--- config.mk ---
export PLATFORM = ihp-sg13g2
export DESIGN_NAME = ps2_kb_matrix
export DESIGN_NICKNAME = d
export VERILOG_FILES = /design/src/rtl/kb_ps2_pkg.sv /design/src/rtl/ps2_rx.sv /design/src/rtl/ps2_kb_matrix.sv
export SDC_FILE = /design/constraint.sdc
export NUM_CORES = 1
export LEC_CHECK = 0
export BUFFER_PORTS_ARGS = -buffer_cell sg13g2_buf_4
export CAP_MARGIN = 20
export CORE_AREA = 24 24 216 219
export CTS_CLUSTER_DIAMETER = 30
export DETAILED_ROUTE_END_ITERATION = 10
export DIE_AREA = 0 0 240 243
export GPL_TIMING_DRIVEN = 0
export PLACE_DENSITY = 0.56
export SKIP_CTS_REPAIR_TIMING = 1
export SYNTH_ARGS = -nofsm -noshare
export SYNTH_HDL_FRONTEND = slang
export SYNTH_HIERARCHICAL = 1
export SYNTH_SLANG_ARGS = --single-unit
--- constraint.sdc ---
create_clock -name clk -period 4.6 [get_ports clk]
set_input_delay 0.46 -clock clk [delete_from_list [all_inputs] [get_ports clk]]
set_output_delay 0.46 -clock clk [all_outputs]
set_load 0.05 [all_outputs]
--- src/rtl/kb_ps2_pkg.sv ---
// kb_ps2_pkg: key indices, PS/2 special bytes, scan-code-to-matrix map and composite key table
// Shared by ps2_rx (receiver state type) and ps2_kb_matrix (decoder).
// Composite helpers are only referenced when KB_COMPOSITE_KEYS_EN is defined.
package kb_ps2_pkg;
    localparam logic [5:0] KB_CS  = 6'd0,  KB_Z = 6'd1,  KB_X = 6'd2,  KB_C = 6'd3,  KB_V = 6'd4;
    localparam logic [5:0] KB_A   = 6'd5,  KB_S = 6'd6,  KB_D = 6'd7,  KB_F = 6'd8,  KB_G = 6'd9;
    localparam logic [5:0] KB_Q   = 6'd10, KB_W = 6'd11, KB_E = 6'd12, KB_R = 6'd13, KB_T = 6'd14;
    localparam logic [5:0] KB_1   = 6'd15, KB_2 = 6'd16, KB_3 = 6'd17, KB_4 = 6'd18, KB_5 = 6'd19;
    localparam logic [5:0] KB_0   = 6'd20, KB_9 = 6'd21, KB_8 = 6'd22, KB_7 = 6'd23, KB_6 = 6'd24;
    localparam logic [5:0] KB_P   = 6'd25, KB_O = 6'd26, KB_I = 6'd27, KB_U = 6'd28, KB_Y = 6'd29;
    localparam logic [5:0] KB_ENT = 6'd30, KB_L = 6'd31, KB_K = 6'd32, KB_J = 6'd33, KB_H = 6'd34;
    localparam logic [5:0] KB_SP  = 6'd35, KB_SS = 6'd36, KB_M = 6'd37, KB_N = 6'd38, KB_B = 6'd39;
    localparam logic [7:0] PS2_EXT = 8'hE0, PS2_BRK = 8'hF0, PS2_PAUSE = 8'hE1, PS2_BAT = 8'hAA;
    localparam int PAUSE_SKIP = 7;
    typedef enum logic [1:0] {RX_IDLE, RX_DATA, RX_PARITY, RX_STOP} rx_state_e;
    // {ext, code} -> {hit, matrix index}
    function automatic logic [6:0] kb_map(input logic ext, input logic [7:0] code);
        if (ext) return (code == 8'h14) ? {1'b1, KB_SS} : 7'd0;
        case (code)
            8'h12, 8'h59: return {1'b1, KB_CS};
            8'h1A: return {1'b1, KB_Z};   8'h22: return {1'b1, KB_X};   8'h21: return {1'b1, KB_C};
            8'h2A: return {1'b1, KB_V};   8'h1C: return {1'b1, KB_A};   8'h1B: return {1'b1, KB_S};
            8'h23: return {1'b1, KB_D};   8'h2B: return {1'b1, KB_F};   8'h34: return {1'b1, KB_G};
            8'h15: return {1'b1, KB_Q};   8'h1D: return {1'b1, KB_W};   8'h24: return {1'b1, KB_E};
            8'h2D: return {1'b1, KB_R};   8'h2C: return {1'b1, KB_T};   8'h16: return {1'b1, KB_1};
            8'h1E: return {1'b1, KB_2};   8'h26: return {1'b1, KB_3};   8'h25: return {1'b1, KB_4};
            8'h2E: return {1'b1, KB_5};   8'h45: return {1'b1, KB_0};   8'h46: return {1'b1, KB_9};
            8'h3E: return {1'b1, KB_8};   8'h3D: return {1'b1, KB_7};   8'h36: return {1'b1, KB_6};
            8'h4D: return {1'b1, KB_P};   8'h44: return {1'b1, KB_O};   8'h43: return {1'b1, KB_I};
            8'h3C: return {1'b1, KB_U};   8'h35: return {1'b1, KB_Y};   8'h5A: return {1'b1, KB_ENT};
            8'h4B: return {1'b1, KB_L};   8'h42: return {1'b1, KB_K};   8'h3B: return {1'b1, KB_J};
            8'h33: return {1'b1, KB_H};   8'h29: return {1'b1, KB_SP};  8'h14: return {1'b1, KB_SS};
            8'h3A: return {1'b1, KB_M};   8'h31: return {1'b1, KB_N};   8'h32: return {1'b1, KB_B};
            default: return 7'd0;
        endcase
    endfunction
    // {ext, code} -> {hit, composite slot}: 0 Backspace, 1 Left, 2 Down, 3 Up, 4 Right
    function automatic logic [3:0] comp_map(input logic ext, input logic [7:0] code);
        if (!ext) return (code == 8'h66) ? 4'b1_000 : 4'd0;
        case (code)
            8'h6B: return 4'b1_001;
            8'h72: return 4'b1_010;
            8'h75: return 4'b1_011;
            8'h74: return 4'b1_100;
            default: return 4'd0;
        endcase
    endfunction
    // composite slot -> matrix bits it presses (always CS plus one key)
    function automatic logic [39:0] comp_exp(input logic [2:0] slot);
        logic [5:0] key;
        key = (slot == 3'd0) ? KB_0 : (slot == 3'd1) ? KB_5 : (slot == 3'd2) ? KB_6 :
              (slot == 3'd3) ? KB_7 : KB_8;
        return (40'd1 << KB_CS) | (40'd1 << key);
    endfunction
endpackage

--- src/rtl/ps2_rx.sv ---
// ps2_rx: PS/2 byte receiver with input synchronisers, clock glitch filter, frame FSM and timeout
// Ports: clk/rst system clock and sync reset; ps2_clk_i/ps2_data_i raw PS/2 lines;
//        byte_valid_o strobe with byte_o for each good frame; err_o strobe on any frame error.
module ps2_rx
    import kb_ps2_pkg::*;
#(
    parameter int FILTER_LEN  = 8,
    parameter int TIMEOUT_CYC = 3250
) (
    input  logic       clk,
    input  logic       rst,
    input  logic       ps2_clk_i,
    input  logic       ps2_data_i,
    output logic       byte_valid_o,
    output logic [7:0] byte_o,
    output logic       err_o
);
    localparam int FW = $clog2(FILTER_LEN + 1);
    localparam int TW = $clog2(TIMEOUT_CYC + 1);
    logic [1:0]    clk_s_q, dat_s_q;
    logic          filt_q, par_q, fall, d;
    logic [FW-1:0] flt_q;
    logic [TW-1:0] to_q;
    logic [2:0]    bit_q;
    logic [7:0]    sh_q;
    rx_state_e     st_q;
    // the filtered clock flips on the FILTER_LEN-th consecutive differing sample
    assign fall = filt_q && !clk_s_q[1] && flt_q == FW'(FILTER_LEN - 1);
    assign d    = dat_s_q[1];
    always_ff @(posedge clk) begin
        if (rst) begin
            clk_s_q      <= 2'b11;
            dat_s_q      <= 2'b11;
            filt_q       <= 1'b1;
            flt_q        <= '0;
            to_q         <= '0;
            st_q         <= RX_IDLE;
            bit_q        <= 3'd0;
            sh_q         <= 8'd0;
            par_q        <= 1'b0;
            byte_valid_o <= 1'b0;
            byte_o       <= 8'd0;
            err_o        <= 1'b0;
        end else begin
            byte_valid_o <= 1'b0;
            err_o        <= 1'b0;
            clk_s_q      <= {clk_s_q[0], ps2_clk_i};
            dat_s_q      <= {dat_s_q[0], ps2_data_i};
            flt_q        <= (clk_s_q[1] == filt_q || flt_q == FW'(FILTER_LEN - 1)) ? '0 : flt_q + 1'b1;
            if (clk_s_q[1] != filt_q && flt_q == FW'(FILTER_LEN - 1)) filt_q <= clk_s_q[1];
            to_q <= (st_q == RX_IDLE || fall) ? '0 : to_q + 1'b1;
            if (fall) begin
                case (st_q)
                    RX_IDLE: begin
                        err_o <= d;
                        st_q  <= d ? RX_IDLE : RX_DATA;
                        bit_q <= 3'd0;
                    end
                    RX_DATA: begin
                        sh_q  <= {d, sh_q[7:1]};
                        bit_q <= bit_q + 3'd1;
                        if (bit_q == 3'd7) st_q <= RX_PARITY;
                    end
                    RX_PARITY: begin
                        par_q <= d;
                        st_q  <= RX_STOP;
                    end
                    RX_STOP: begin
                        st_q <= RX_IDLE;
                        if (d && ^{sh_q, par_q}) begin
                            byte_valid_o <= 1'b1;
                            byte_o       <= sh_q;
                        end else err_o <= 1'b1;
                    end
                endcase
            end else if (st_q != RX_IDLE && to_q == TW'(TIMEOUT_CYC - 1)) begin
                err_o <= 1'b1;
                st_q  <= RX_IDLE;
            end
        end
    end
endmodule

--- src/rtl/ps2_kb_matrix.sv ---
// ps2_kb_matrix: PS/2 set-2 keyboard decoder maintaining a Spectrum-style 8x5 held-key matrix
// Ports: clk/rst CPU clock and sync reset; ps2_clk/ps2_data raw PS/2 lines;
//        kb_state held keys (bit = row*5+col); scan_valid/scan_code received byte; frame_err error strobe.
// Optional: define KB_COMPOSITE_KEYS_EN to decode Backspace and cursor keys as CS+digit combinations.
module ps2_kb_matrix
    import kb_ps2_pkg::*;
#(
    parameter int FILTER_LEN  = 8,
    parameter int TIMEOUT_CYC = 3250
) (
    input  logic        clk,
    input  logic        rst,
    input  logic        ps2_clk,
    input  logic        ps2_data,
    output logic [39:0] kb_state,
    output logic        scan_valid,
    output logic [7:0]  scan_code,
    output logic        frame_err
);
    logic        rx_valid, rx_err;
    logic [7:0]  rx_byte, code_q;
    logic [39:0] kb_q, kb_d;
    logic        ext_q, ext_d, brk_q, brk_d, sv_q, fe_q;
    logic [2:0]  skip_q, skip_d;
    logic [6:0]  hit_idx;
`ifdef KB_COMPOSITE_KEYS_EN
    logic [4:0]  comp_q, comp_d;
    logic [3:0]  comp_hit;
    logic [39:0] comp_or;
`endif
    ps2_rx #(.FILTER_LEN(FILTER_LEN), .TIMEOUT_CYC(TIMEOUT_CYC)) u_rx (
        .clk(clk), .rst(rst), .ps2_clk_i(ps2_clk), .ps2_data_i(ps2_data),
        .byte_valid_o(rx_valid), .byte_o(rx_byte), .err_o(rx_err)
    );
    always_comb begin
        kb_d    = kb_q;
        ext_d   = ext_q;
        brk_d   = brk_q;
        skip_d  = skip_q;
        hit_idx = kb_map(ext_q, rx_byte);
`ifdef KB_COMPOSITE_KEYS_EN
        comp_d   = comp_q;
        comp_hit = comp_map(ext_q, rx_byte);
`endif
        if (rx_err) begin
            ext_d = 1'b0;
            brk_d = 1'b0;
        end else if (rx_valid) begin
            if (skip_q != 3'd0) skip_d = skip_q - 3'd1;
            else if (rx_byte == PS2_EXT) ext_d = 1'b1;
            else if (rx_byte == PS2_BRK) brk_d = 1'b1;
            else if (rx_byte != PS2_BAT) begin
                ext_d = 1'b0;
                brk_d = 1'b0;
                if (rx_byte == PS2_PAUSE) skip_d = 3'(PAUSE_SKIP);
                else if (rx_byte == 8'h00 || rx_byte == 8'hFF) begin
                    kb_d = '0;
`ifdef KB_COMPOSITE_KEYS_EN
                    comp_d = '0;
`endif
                end
                else if (hit_idx[6]) kb_d[hit_idx[5:0]] = !brk_q;
`ifdef KB_COMPOSITE_KEYS_EN
                else if (comp_hit[3]) comp_d[comp_hit[2:0]] = !brk_q;
`endif
            end
        end
    end
`ifdef KB_COMPOSITE_KEYS_EN
    // composite keys OR onto the direct matrix so they never release a physically held key
    always_comb begin
        comp_or = '0;
        for (int i = 0; i < 5; i++) if (comp_q[i]) comp_or |= comp_exp(3'(i));
    end
    assign kb_state = kb_q | comp_or;
`else
    assign kb_state = kb_q;
`endif
    assign scan_valid = sv_q;
    assign scan_code  = code_q;
    assign frame_err  = fe_q;
    always_ff @(posedge clk) begin
        if (rst) begin
            kb_q   <= '0;
            ext_q  <= 1'b0;
            brk_q  <= 1'b0;
            skip_q <= 3'd0;
            sv_q   <= 1'b0;
            fe_q   <= 1'b0;
            code_q <= 8'd0;
`ifdef KB_COMPOSITE_KEYS_EN
            comp_q <= '0;
`endif
        end else begin
            kb_q   <= kb_d;
            ext_q  <= ext_d;
            brk_q  <= brk_d;
            skip_q <= skip_d;
            sv_q   <= rx_valid;
            fe_q   <= rx_err;
            if (rx_valid) code_q <= rx_byte;
`ifdef KB_COMPOSITE_KEYS_EN
            comp_q <= comp_d;
`endif
        end
    end
endmodule

Word level (Yosys, flattened, before mapping)
Memory sizes are Yosys's and may differ from the RTL's. A register that Yosys moved wholly into a read port is not among the register bits.
Index checks and enable logic that the tools add are counted.
Operators by class
  magnitude comparators: 2
  bitwise logic cells: 7
  multiplexer cells: 32
  reductions and logical operators: 36
  equality and inequality tests: 18
  add/sub/neg operators: 4
Operators by type and width (count)
  $mux 40: 2
  $mux 7: 6
  $bwmux 40: 1
  $eq 8x8->1 const B: 4
  $reduce_bool 2->1: 8
  $mux 3: 5
  $add 12x1->12 const B: 1
  $eq 12x12->1 const B: 1
  $mux 1: 11
  $reduce_xor 9->1: 1
  $eq 8x5->1 const B: 1
  $logic_not 8->1: 1
  $ne 8x8->1 const B: 1
  $pmux 2 s4: 1
  $reduce_and 2->1: 4
  $reduce_and 4->1: 2
  $reduce_and 8->1: 1
  $lt 6x7->1 const B: 1
  $not 1->1: 7
  $demux 1 s6: 1
  $ge 6x1->1 const B: 1
  $logic_and 1x1->1: 6
  $mux 2: 3
  $ne 2x2->1 const B: 3
  20 further kinds: 26
Storage, ports and cells
  logic and storage cells: 119
  bits in read-only memories: 896
  register bits after elaboration: 100
  memories: 1
  output and inout bits: 50
  input port bits: 4
Memories
  (no name shown): depth 128, bits a word 7, read ports 1, clocked after memory_dff 1, write ports 0, line kb_ps2_pkg.sv:19  | case (code)

Logic depth before layout (Yosys ltp)
Gate-level depths: netlist (run 1).
  depth after elaboration: 11
  depth in mapped cells: 12
  gate-level depth less buffers: 8

Modules after synthesis
The synthesis (run 1) kept the hierarchy.
By module, submodules not included
  ps2_kb_matrix: sequential area each 2694.4 um^2, instances 1, cells an instance 459, area each 6926.8 um^2
  ps2_rx: sequential area each 2204.5 um^2, instances 1, cells an instance 220, area each 3971.7 um^2

Least setup slack after synthesis (run 1)
OpenSTA, ideal clock, no wires.
  path kind: register to register
  from: register u_rx.byte_o[1]
  to: register kb_q[0] (netlist: kb_state[0])
  path slack: 3.013 ns
  period minus slack after synthesis: 1.587 ns
  data arrival time: 1.463 ns
  data required time: 4.476 ns
  cell stages (with the launch flop): 12
  cell sequence: dfrbpq_1 -> nor2b_2 -> buf_4 -> a22oi_1 -> a21o_1 -> a221oi_1 -> o21ai_1 -> buf_4 -> or4_1 -> buf_4 -> or4_1 -> a21oi_2
On the way
  longest elaborated chain between the ends: 11
  elaborated cells between the ends (all ways): 24
RTL lines
  from (decl): line ps2_rx.sv:15  | output logic [7:0] byte_o,
  from (signal assigned): line ps2_rx.sv:72  | byte_o <= sh_q;
  $eq 8x5->1: line kb_ps2_pkg.sv:18  | if (ext) return (code == 8'h14) ? {1'b1, KB_SS} : 7'd0;
  $mux 7 (2 in series): line kb_ps2_pkg.sv:18
  $mux 7: line kb_ps2_pkg.sv:19
  $lt 6x7->1 (not written as such) / $ge 6x1->1 (equally long branches): line ps2_kb_matrix.sv:62  | else if (hit_idx[6]) kb_d[hit_idx[5:0]] = !brk_q;
  $logic_and 1x1->1 (not written as such): line ps2_kb_matrix.sv:62
  $mux 1 (not written as such): line ps2_kb_matrix.sv:62
  $demux 1 s6: line ps2_kb_matrix.sv:62
  $bwmux 40: line ps2_kb_matrix.sv:62
  $mux 40: line ps2_kb_matrix.sv:62
  $mux 40: line ps2_kb_matrix.sv:56  | else if (rx_byte == 8'h00 || rx_byte == 8'hFF) begin
  to (signal assigned): line ps2_kb_matrix.sv:95  | kb_q <= kb_d;
  to (decl): line ps2_kb_matrix.sv:22  | logic [39:0] kb_q, kb_d;
Parallel ways exist; a longest one is shown, timed or not. The select of a mux whose other input is x is not followed.
A chain may end at the register's enable or synchronous reset.

Final worst setup path (run 1)
  from: register u_rx.byte_o[3]
  to: register kb_q[6] (netlist: kb_state[6])
Same word-level chain as after synthesis.

==> impl_metrics.toml, run 1 <==
[outcome]
run_status = "complete, but fails checks"
failed_checks = "max-fanout violations"

[clock_network]
clock_path_buffers = 2
clock_latency_reported_for_the_late_side_of_the_worst_skew_pair_ns = 0.31
cts_root_buf = "sg13g2_buf_8"
tritoncts = "done"
cts-buffers-inserted = 17
ctsHtreeMaxLevel = 4
clkSlewWorstSetupHoldPaths_ns = 0.03
clock_sinks = 100

[worst_hold_path]
timing.hold.worst.class = "reg -> reg"

[timing]
final_period_minus_worst_setup_slack_ns = 2.57
timing.final.hold_violations = 0
max_slew.worst_pin.slew_ns = 0.374
finalSetupTns_ns = 0
timing.max_slew.rel_slack = 0.851
min_period_over_period = 0.560
worst_clock_skew_ns = 0.0106
upper_clock_frequency_limit_mhz = 389
fanout_violations = 1
worst_slack_ns = 2.03
maxSlewViolCount = 0
finalSetupViolations = 0
setup_repair_after_global_routing_missed_its_margin = "no"

[setup_path]
crit_top_cell = "sg13g2_buf_1"
timing.critical_path.arrival_ns = 2.76
startpoint_kind_of_the_worst_setup_timing_path = "flip-flop"
r2r_end = "kb_state[6]"
endpoint_type_of_the_worst_setup_path = "flip-flop"
cp-startpoint = "u_rx/byte_o[3]"
largest_stage_delay_on_the_critical_path_ns = 0.22
timing.setup.critical_path_class = "reg -> reg"
worst_r2r_startpoint = "u_rx/byte_o[3]"
worst-r2r-setup-slack_ns = 2.03
crit_slowest_cell = "sg13g2_dfrbpq_1"
timing.reg2reg.worst_path_depth = 15
wp_data_required_ns = 4.79
crit_path_cell_trace = "buf_16 -> buf_1 -> buf_8 -> buf_1 -> buf_8 -> buf_1 -> mux2_1 -> a22oi_1 -> o21ai_1 -> a21o_1 -> or4_1 -> buf_4 -> buf_1 -> nor2_1 -> mux2_1"
cp_max_fo = 8
worst_setup_path_endpoint = "kb_state[6]"

[pwr]
comb_power_share = 0.013
internal_power_mw = 1.71
clock_power_share = 0.401
switching_share = 0.147
power_leakage_nw = 1500
sequentialPowerShare = 0.586
ir_worst_vdd_mv = 2.84
powerDensity_mw_per_mm2 = 149
total_switching_power_uw = 295

[routing]
drc_errors = 0
drt_first_pass_iters = 5
postRouteAntennaNets = 0
initialDrtViolationCount = 246
routed_vias = 5168
post_drt_via_cell_ratio = 5.75
routed_wire_length_per_instance_um = 24.5
finalWirelength_um = 22000

[placed_design]
place_congestion = 0.509
hpwlAfterDp_um = 17000
pre_cts_ws_ns = 2.07
port_buffers = 53
place_inst = 870

[global_route]
grt_use_total = 0.0512
first_pass_grt_wire_length_um = 34400
grt_start_max_net_pins = 17
global_route.overflow_total = 0
number_of_global_route_vias_before_repair = 5324
initial_antenna_violation_count = 0

[cells_and_area]
post-route-util = 0.372
area_added_between_synthesis_and_finish_pct = 23.7
antennaDiodeCount = 0
multi_input_comb_area_mm2 = 0.00505
most-common-layout-cells = "sg13g2_dfrbpq_1 (100), sg13g2_tiehi (100), sg13g2_o21ai_1 (84), sg13g2_buf_4 (63)"
register_area_mm2 = 0.00490
total_nets_final = 893
post_route_cells_drive_above_1_share = 0.143
fillers = 2351
final_cells = 899

[synthesis]
syn_inst = 679
synth_cell_types = 41
largest_cells_by_area_after_synthesis = "sg13g2_dfrbpq_1 (45%), sg13g2_o21ai_1 (7.0%), sg13g2_and2_1 (4.4%), sg13g2_mux2_1 (4.0%), sg13g2_nand2_1 (3.9%)"
synthesis.area_mm2 = 0.0109
synth_top_area_share = 0.449
synth_ff_type = "sg13g2_dfrbpq_1"
ys_ff_latch = 100
yosys_warnings = 4
synth_seq_area_share = 0.449
avgSynthCellArea_um2 = 16.1
synth.largest_area_cell = "sg13g2_dfrbpq_1"

[floorplanning]
die_x_um = 240
core_area_mm2 = 0.0363
num_tap_cells = 0
start_util = 0.300
floorplan.rows = 50
die_height_um = 243
floorplan.die_area_mm2 = 0.0583
io_pins = 54

[run]
max_cap_violations = 0
critical path: cells and delay by family, from the launching register on:
kind	cells	cell delay (ns)
compound gates	3	0.35
flops	1	0.22
buf+inv	8	1.18
simple gates	2	0.33
mux	2	0.38
registers in the layout, summed over array words and instances, names as in the netlist:
signal and cells:
u_rx/byte_o 8, scan_code 8, scan_valid 1, frame_err 1, u_rx/err_o 1, u_rx/clk_s_q 2, u_rx/par_q 1, u_rx/dat_s_q 2
u_rx/bit_q 3, ext_q 1, u_rx/st_q 2, u_rx/flt_q 4, u_rx/to_q 12, u_rx/byte_valid_o 1, skip_q 3, u_rx/sh_q 8
u_rx/filt_q 1, kb_state 40, brk_q 1
power groups by stage:
stage / sequential, mW / clock, mW / combinational [mW]
finish: 1.17 / 0.805 / 0.0267
global route: 1.17 / 0.860 / 0.0309
CTS: 1.17 / 0.829 / 0.0263
detailed placement: 1.19 / 0 / 0.0263
global placement: 1.19 / 0 / 0.0241
floorplan: 1.19 / 0 / 0.0179
worst min-delay path by stage:
stage                               start         endpoint  slack [ns]  cells after the start
after floorplan           u_rx/clk_s_q[0]  u_rx/clk_s_q[1]        0.27                      1
after global placement    u_rx/clk_s_q[0]  u_rx/clk_s_q[1]        0.27                      1
after detailed placement  u_rx/clk_s_q[0]  u_rx/clk_s_q[1]        0.27                      1
after CTS                 u_rx/clk_s_q[0]  u_rx/clk_s_q[1]        0.28                      1
after global routing      u_rx/clk_s_q[0]  u_rx/clk_s_q[1]        0.29                      1
final                     u_rx/clk_s_q[0]  u_rx/clk_s_q[1]        0.28                      1
cell families after synthesis:
kind of cell,share of synthesized area
compound gates,0.134
other cells,0.00133
mux,0.0400
flops,0.449
xor+xnor,0.0306
simple gates,0.258
buf+inv,0.0862
through the flow:
step / area, um2 / hold WS (ns) / power, mW
after floorplan: 11600 / 0.266 / 1.20
after global placement: 12400 / 0.270 / 1.21
after detailed placement: 12700 / 0.270 / 1.21
after CTS: 13500 / 0.281 / 2.03
after global routing: 13500 / 0.290 / 2.06
final: 13500 / 0.281 / 2.01
final cells by class:
class                      count  share of cell area
buffer                        56              0.0623
timing repair buffer          93              0.0786
sequential                   100               0.363
tie                          100              0.0538
inverter                      15             0.00740
multi-input combinational    506               0.374
clock inverter                12             0.00484
clock buffer                  17              0.0556
synth_stat cells, types with 4 or more instances:
cell and n:
sg13g2_buf_8 14, sg13g2_xor2_1 8, sg13g2_nor2_1 53, sg13g2_nand3b_1 8, sg13g2_buf_2 10, sg13g2_nor3_1 9, sg13g2_or4_1 4, sg13g2_and2_1 53
sg13g2_a22oi_1 15, sg13g2_nor2_2 6, sg13g2_nand2b_1 13, sg13g2_nand3_1 16, sg13g2_nor2b_2 5, sg13g2_dfrbpq_1 100, sg13g2_or2_1 10, sg13g2_buf_4 10
sg13g2_a21oi_1 37, sg13g2_a21o_1 8, sg13g2_nand2_1 59, sg13g2_inv_1 13, sg13g2_nand4_1 13, sg13g2_o21ai_1 84, sg13g2_xnor2_1 15, sg13g2_nor2b_1 31
sg13g2_a221oi_1 4, sg13g2_mux2_1 24, sg13g2_or3_1 5, sg13g2_and3_1 6, sg13g2_nor4_1 8, sg13g2_buf_1 19
routing by layer:
layer	GRT usage	up-vias	wire length [um]
Metal5	0	-	0
Metal4	0.000376	0	524
Metal3	0.0882	115	10600
Metal2	0.120	2331	10900
Metal1	-	2722	-
(Power assumes the default switching activity.)
==> run 2, diff against run 1 <==
--- a/config.mk
+++ b/config.mk
@@ -5,12 +5,13 @@
 export SDC_FILE = /design/constraint.sdc
 export NUM_CORES = 1
 export LEC_CHECK = 0
+export ABC_AREA = 1
 export BUFFER_PORTS_ARGS = -buffer_cell sg13g2_buf_4
 export CAP_MARGIN = 20
-export CORE_AREA = 24 24 216 219
+export CORE_AREA = 24 24 218 221
 export CTS_CLUSTER_DIAMETER = 30
 export DETAILED_ROUTE_END_ITERATION = 10
-export DIE_AREA = 0 0 240 243
+export DIE_AREA = 0 0 242 245
 export GPL_TIMING_DRIVEN = 0
 export PLACE_DENSITY = 0.56
 export SKIP_CTS_REPAIR_TIMING = 1
==> constraint.sdc (replaced) <==
create_clock -name clk -period 2.6 [get_ports clk]
set_input_delay 0.26 -clock clk [delete_from_list [all_inputs] [get_ports clk]]
set_output_delay 0.26 -clock clk [all_outputs]
set_load 0.05 [all_outputs]
==> impl_metrics.toml, run 2 <==
[routing]
metal2_length_um = 12000
routed_vias = 5621
drc_errors = 0
drt_first_pass_iters = 4
initialDrtViolationCount = 242
finalWirelength_um = 22900
postRouteAntennaNets = 0
metal4_routed_wirelength_um = 1150
dr_wl_metal3_um = 9830
routed_wire_length_per_instance_um = 22.1
post_drt_via_cell_ratio = 5.40

[setup_path]
largest_stage_delay_on_the_critical_path_ns = 0.21
crit_top_cell = "sg13g2_buf_1"
timing.critical_path.arrival_ns = 2.49
timing.setup.critical_path_class = "reg -> reg"
crit_path_cell_trace = "buf_16 -> buf_1 -> nor2_2 -> inv_1 -> nor2_2 -> inv_1 -> nor4_1 -> nor2b_1 -> buf_1 -> and2_1 -> nand2_1 -> nand2_2 -> inv_2 -> buf_8 -> buf_1 -> buf_8 -> buf_1 -> nand2_1 -> nand2_1 -> a21oi_2"
cp_max_fo = 8
timing.critical_path.max_delay_family = "buffers and inverters"
startpoint_kind_of_the_worst_setup_timing_path = "flip-flop"
timing.critical_path.buf_inv = 10
endpoint_type_of_the_worst_setup_path = "flip-flop"
crit_slowest_cell = "sg13g2_dfrbpq_1"
wp_data_required_ns = 2.77

[placed_design]
hpwlAfterDp_um = 18000
pre_cts_ws_ns = 0.139
port_buffers = 52
place_congestion = 0.506
place_area_mm2 = 0.0129
place_inst = 1011

[cells_and_area]
final_cells = 1040
total_nets_final = 1034
post_route_cells_drive_above_1_share = 0.159
fillers = 2444
area_added_between_synthesis_and_finish_pct = 23.3
multi_input_comb_area_mm2 = 0.00526
antennaDiodeCount = 0
post-route-util = 0.367
register_area_mm2 = 0.00490
final_area_mm2 = 0.0137
number_of_flip_flops_in_the_largest_register = 40
most-common-layout-cells = "sg13g2_nand2_1 (208), sg13g2_dfrbpq_1 (100), sg13g2_tiehi (100), sg13g2_nand3_1 (92), sg13g2_a21oi_1 (78)"
most_common_cell_after_layout_fill_and_taps_aside = "sg13g2_nand2_1"

[floorplanning]
die_x_um = 242
floorplan.die_area_mm2 = 0.0593
num_tap_cells = 0
core_area_mm2 = 0.0374
start_util = 0.298
io_pins = 54
die_height_um = 245
floorplan.rows = 51

[synthesis]
synth.largest_area_cell = "sg13g2_dfrbpq_1"
yosys_warnings = 4
synth_top_area_share = 0.440
synth_cell_types = 33
synthTopCellsByCount = "sg13g2_nand2_1 (208), sg13g2_dfrbpq_1 (100), sg13g2_nand3_1 (92)"
yosys.cell_count.top_type = "sg13g2_nand2_1"
avgSynthCellArea_um2 = 13.6
synth_ff_type = "sg13g2_dfrbpq_1"
synth_seq_area_share = 0.440
largest_cells_by_area_after_synthesis = "sg13g2_dfrbpq_1 (44%), sg13g2_nand2_1 (14%), sg13g2_nand3_1 (7.5%), sg13g2_a21oi_1 (6.4%), sg13g2_nor2_1 (3.6%)"
ys_ff_latch = 100
synthesis.area_mm2 = 0.0111
syn_inst = 818

[timing]
timing.final.hold_violations = 0
finalSetupViolations = 0
worst_clock_skew_ns = 0.0118
timing.max_slew.rel_slack = 0.879
max_slew.worst_pin.slew_ns = 0.302
maxSlewViolCount = 0
fanout_violations = 1
fin_worst_hold_slack_ns = 0.119
final_period_minus_worst_setup_slack_ns = 2.32
upper_clock_frequency_limit_mhz = 431
min_period_over_period = 0.893
setup_repair_after_global_routing_missed_its_margin = "no"
worst_slack_ns = 0.279
finalSetupTns_ns = 0

[global_route]
number_of_global_route_vias_before_repair = 5839
initial_antenna_violation_count = 0
global_route.overflow_total = 0
grt_start_max_net_pins = 17
first_pass_grt_wire_length_um = 36500
grt_use_total = 0.0526

[run]
max_cap_violations = 0

[clock_network]
clkSlewWorstSetupHoldPaths_ns = 0.03
tritoncts = "done"
clock_sinks = 100
cts_root_buf = "sg13g2_buf_8"
clock_latency_reported_for_the_late_side_of_the_worst_skew_pair_ns = 0.30
clock_path_buffers = 2
ctsHtreeMaxLevel = 4
cts-buffers-inserted = 17

[outcome]
failed_checks = "max-fanout violations"
run_status = "complete, but fails checks"

[pwr]
power_leakage_nw = 1540
sequentialPowerShare = 0.586
internal_power_mw = 3.02
ir_worst_vdd_mv = 25.7
powerDensity_mw_per_mm2 = 258
total_switching_power_uw = 524
total_power_mw = 3.55
comb_power_share = 0.012
switching_share = 0.148
clock_power_share = 0.402

[worst_hold_path]
timing.hold.worst.class = "in -> reg"
## run 2: cell count changes in the layout (fill, tap and decap cells not counted), sizes merged, moves of 24 or more
| cell | before | now |
|---|---|---|
| mux2 | 24 | 0 |
| and2 | 53 | 3 |
| inv | 27 | 83 |
| a21oi | 40 | 86 |
| nand3 | 16 | 92 |
| o21ai | 84 | 27 |
| nand2b | 13 | 38 |
| nand2 | 60 | 230 |
## run 2: cell type report
cell class / instances / share of cell area
Buffer: 41 / 0.0388
Clock buffer: 17 / 0.0546
Clock inverter: 12 / 0.00476
Inverter: 71 / 0.0312
Multi-Input combinational cell: 604 / 0.383
Sequential cell: 100 / 0.357
Tie cell: 100 / 0.0529
Timing Repair Buffer: 95 / 0.0780
## run 2: power groups by stage
stage,Sequential (mW),Clock [mW],Combinational [mW]
final,2.08,1.43,0.0427
after global routing,2.08,1.53,0.0505
after CTS,2.08,1.47,0.0420
after detailed placement,2.10,0,0.0421
after global placement,2.10,0,0.0390
after floorplan,2.10,0,0.0302
## run 2: worst paths after layout
| path | endpoint | start | slack (ns) | cells after the start |
|---|---|---|---|---|
| setup / recovery | kb_state[30] | u_rx/byte_o[1] | 0.28 | 20 |
| hold / removal | u_rx/dat_s_q[0] | ps2_data | 0.12 | 2 |
| setup reg to reg | kb_state[30] | u_rx/byte_o[1] | 0.28 | 20 |
| hold reg to reg | u_rx/clk_s_q[1] | u_rx/clk_s_q[0] | 0.27 | 1 |
## run 2: kinds of logic after synthesis
family	synth area share
AO/OA/AOI/OAI	0.0991
XOR/XNOR	0.00782
buffers and inverters	0.0864
flip-flops	0.440
other	0.00130
AND/OR/NAND/NOR	0.365
## run 2: metal layers
metal | vias up | GRT usage | share of wire
Metal1 | 3051 | - | -
Metal2 | 2427 | 0.130 | 0.52
Metal3 | 143 | 0.0837 | 0.43
Metal4 | 0 | 0.00144 | 0.050
Metal5 | - | 0 | 0
==> run 3, diff against run 2 <==
--- a/config.mk
+++ b/config.mk
@@ -14,6 +14,7 @@
 export DIE_AREA = 0 0 242 245
 export GPL_TIMING_DRIVEN = 0
 export PLACE_DENSITY = 0.56
+export RECOVER_POWER = 50
 export SKIP_CTS_REPAIR_TIMING = 1
 export SYNTH_ARGS = -nofsm -noshare
 export SYNTH_HDL_FRONTEND = slang
==> impl_metrics.toml, run 3 (synthesized netlist as in run 2, its figures left out) <==
[clock_network]
clock_latency_reported_for_the_late_side_of_the_worst_skew_pair_ns = 0.30
cts-buffers-inserted = 17
tritoncts = "done"
clock_path_buffers = 2
cts_root_buf = "sg13g2_buf_8"
clock_sinks = 100
clkSlewWorstSetupHoldPaths_ns = 0.03
ctsHtreeMaxLevel = 4

[routing]
drc_errors = 0
finalWirelength_um = 22900
initialDrtViolationCount = 258
routed_vias = 5670
routed_wire_length_per_instance_um = 22.0
drt_first_pass_iters = 5
post_drt_via_cell_ratio = 5.45
postRouteAntennaNets = 0

[pwr]
clock_power_share = 0.402
sequentialPowerShare = 0.586
comb_power_share = 0.012
ir_worst_vdd_mv = 25.5
powerDensity_mw_per_mm2 = 266
switching_share = 0.148
power_leakage_nw = 1550
internal_power_mw = 3.02
total_switching_power_uw = 524

[setup_path]
wp_data_required_ns = 2.77
worst_r2r_startpoint = "u_rx/byte_o[1]"
timing.setup.critical_path_class = "reg -> reg"
r2r_end = "kb_state[3]"
cp_max_fo = 8
worst-r2r-setup-slack_ns = 0.27
timing.reg2reg.worst_path_depth = 16
endpoint_type_of_the_worst_setup_path = "flip-flop"
timing.critical_path.arrival_ns = 2.50
startpoint_kind_of_the_worst_setup_timing_path = "flip-flop"

[worst_hold_path]
timing.hold.worst.class = "in -> reg"
min_delay_worst_endpoint = "u_rx/dat_s_q[0]"
hp-start = "ps2_data"
whs_path_depth = 2

[floorplanning]
die_x_um = 242
io_pins = 54
num_tap_cells = 0
die_height_um = 245
floorplan.die_area_mm2 = 0.0593
floorplan.rows = 51
start_util = 0.298
core_area_mm2 = 0.0374

[cells_and_area]
most-common-layout-cells = "sg13g2_nand2_1 (210), sg13g2_buf_1 (109), sg13g2_dfrbpq_1 (100), sg13g2_tiehi (100), sg13g2_nand3_1 (92)"
total_nets_final = 1034
fillers = 2482
post_route_cells_drive_above_1_share = 0.105
number_of_flip_flops_in_the_largest_register = 40
post-route-util = 0.357
most_common_cell_after_layout_fill_and_taps_aside = "sg13g2_nand2_1"
antennaDiodeCount = 0
area_added_between_synthesis_and_finish_pct = 19.9

[timing]
upper_clock_frequency_limit_mhz = 429
timing.max_slew.rel_slack = 0.876
fanout_violations = 1
maxSlewViolCount = 0
finalSetupTns_ns = 0
min_period_over_period = 0.897
finalSetupViolations = 0
final_period_minus_worst_setup_slack_ns = 2.33
worst_clock_skew_ns = 0.0109
setup_repair_after_global_routing_missed_its_margin = "no"
timing.final.hold_violations = 0
max_slew.worst_pin.slew_ns = 0.310

[global_route]
first_pass_grt_wire_length_um = 36500
grt_start_max_net_pins = 17
initial_antenna_violation_count = 0
grt_use_total = 0.0526
global_route.overflow_total = 0
number_of_global_route_vias_before_repair = 5839

[placed_design]
hpwlAfterDp_um = 18000
place_congestion = 0.506
port_buffers = 52

[outcome]
run_status = "complete, but fails checks"
failed_checks = "max-fanout violations"

[run]
max_cap_violations = 0
## run 3: cell types whose count changed in the layout (fill, tap and decap cells not counted), moves of 2 or more
cell,delta
sg13g2_buf_1,+51
sg13g2_buf_4,-50
sg13g2_nand2_1,+2
sg13g2_nand2_2,-2
## run 3: worst max-delay path by stage
| stage | from | end | slack, ns | cells past startpoint |
|---|---|---|---|---|
| 2_1_floorplan | u_rx/byte_o[3] | kb_state[30] | 1.11 | 13 |
| 3_3_place_gp | u_rx/byte_o[1] | kb_state[10] | 0.69 | 14 |
| 3_5_place_dp | u_rx/byte_o[3] | kb_state[31] | 0.14 | 16 |
| 4_1_cts | u_rx/byte_o[3] | kb_state[31] | 0.12 | 16 |
| 5_1_grt | u_rx/byte_o[3] | kb_state[29] | 0.04 | 17 |
| 6_report | u_rx/byte_o[1] | kb_state[3] | 0.27 | 16 |
## run 3: per-layer routing
layer / wire [um] / global-route usage
Metal5: 0 / 0
Metal3: 9860 / 0.0837
Metal4: 988 / 0.00144
Metal2: 12000 / 0.130
## run 3: area by class of cell
cell class              instances  area (um2)  share of cell area
plain buffers                  41         532              0.0398
repair buffers                 95         708              0.0530
inverters                      71         426              0.0319
clock inverters                12        65.3             0.00489
clock buffers                  17         749              0.0561
tie cells                     100         726              0.0544
multi-input cells             604        5240               0.393
flip-flops and latches        100        4900               0.367
## run 3: power by group through the flow
stage,clock (mW),combinational [mW],sequential (mW)
floorplan,0,0.0302,2.10
global placement,0,0.0390,2.10
detailed placement,0,0.0421,2.10
CTS,1.47,0.0420,2.08
global route,1.53,0.0505,2.08
finish,1.43,0.0428,2.08
## run 3: stage by stage
| step | instance area (um2) | setup WS [ns] | power (mW) | hold WS (ns) | std cells |
|---|---|---|---|---|---|
| after floorplan | 11800 | 1.11 | 2.13 | 0.253 | 916 |
| after global placement | 12600 | 0.689 | 2.14 | 0.256 | 968 |
| after detailed placement | 12900 | 0.139 | 2.14 | 0.260 | 1011 |
| after CTS | 13700 | 0.120 | 3.59 | 0.0950 | 1040 |
| after global routing | 13300 | 0.0433 | 3.66 | 0.0899 | 1040 |
| final | 13300 | 0.268 | 3.55 | 0.119 | 1040 |
## run 3: critical path, cell delays in order, from the launching register on
cell and delay, ns:
sg13g2_dfrbpq_1 0.23, sg13g2_buf_16 0.10, sg13g2_buf_1 0.23, sg13g2_nand2_1 0.15
sg13g2_nor2_1 0.12, sg13g2_inv_1 0.08, sg13g2_nand2_1 0.04, sg13g2_nand3_1 0.08
sg13g2_nand3_1 0.07, sg13g2_nand2_1 0.08, sg13g2_nand2_1 0.10, sg13g2_inv_1 0.06
sg13g2_buf_2 0.09, sg13g2_buf_1 0.20, sg13g2_nor3_2 0.32, sg13g2_nand3_1 0.15
sg13g2_a21oi_1 0.10
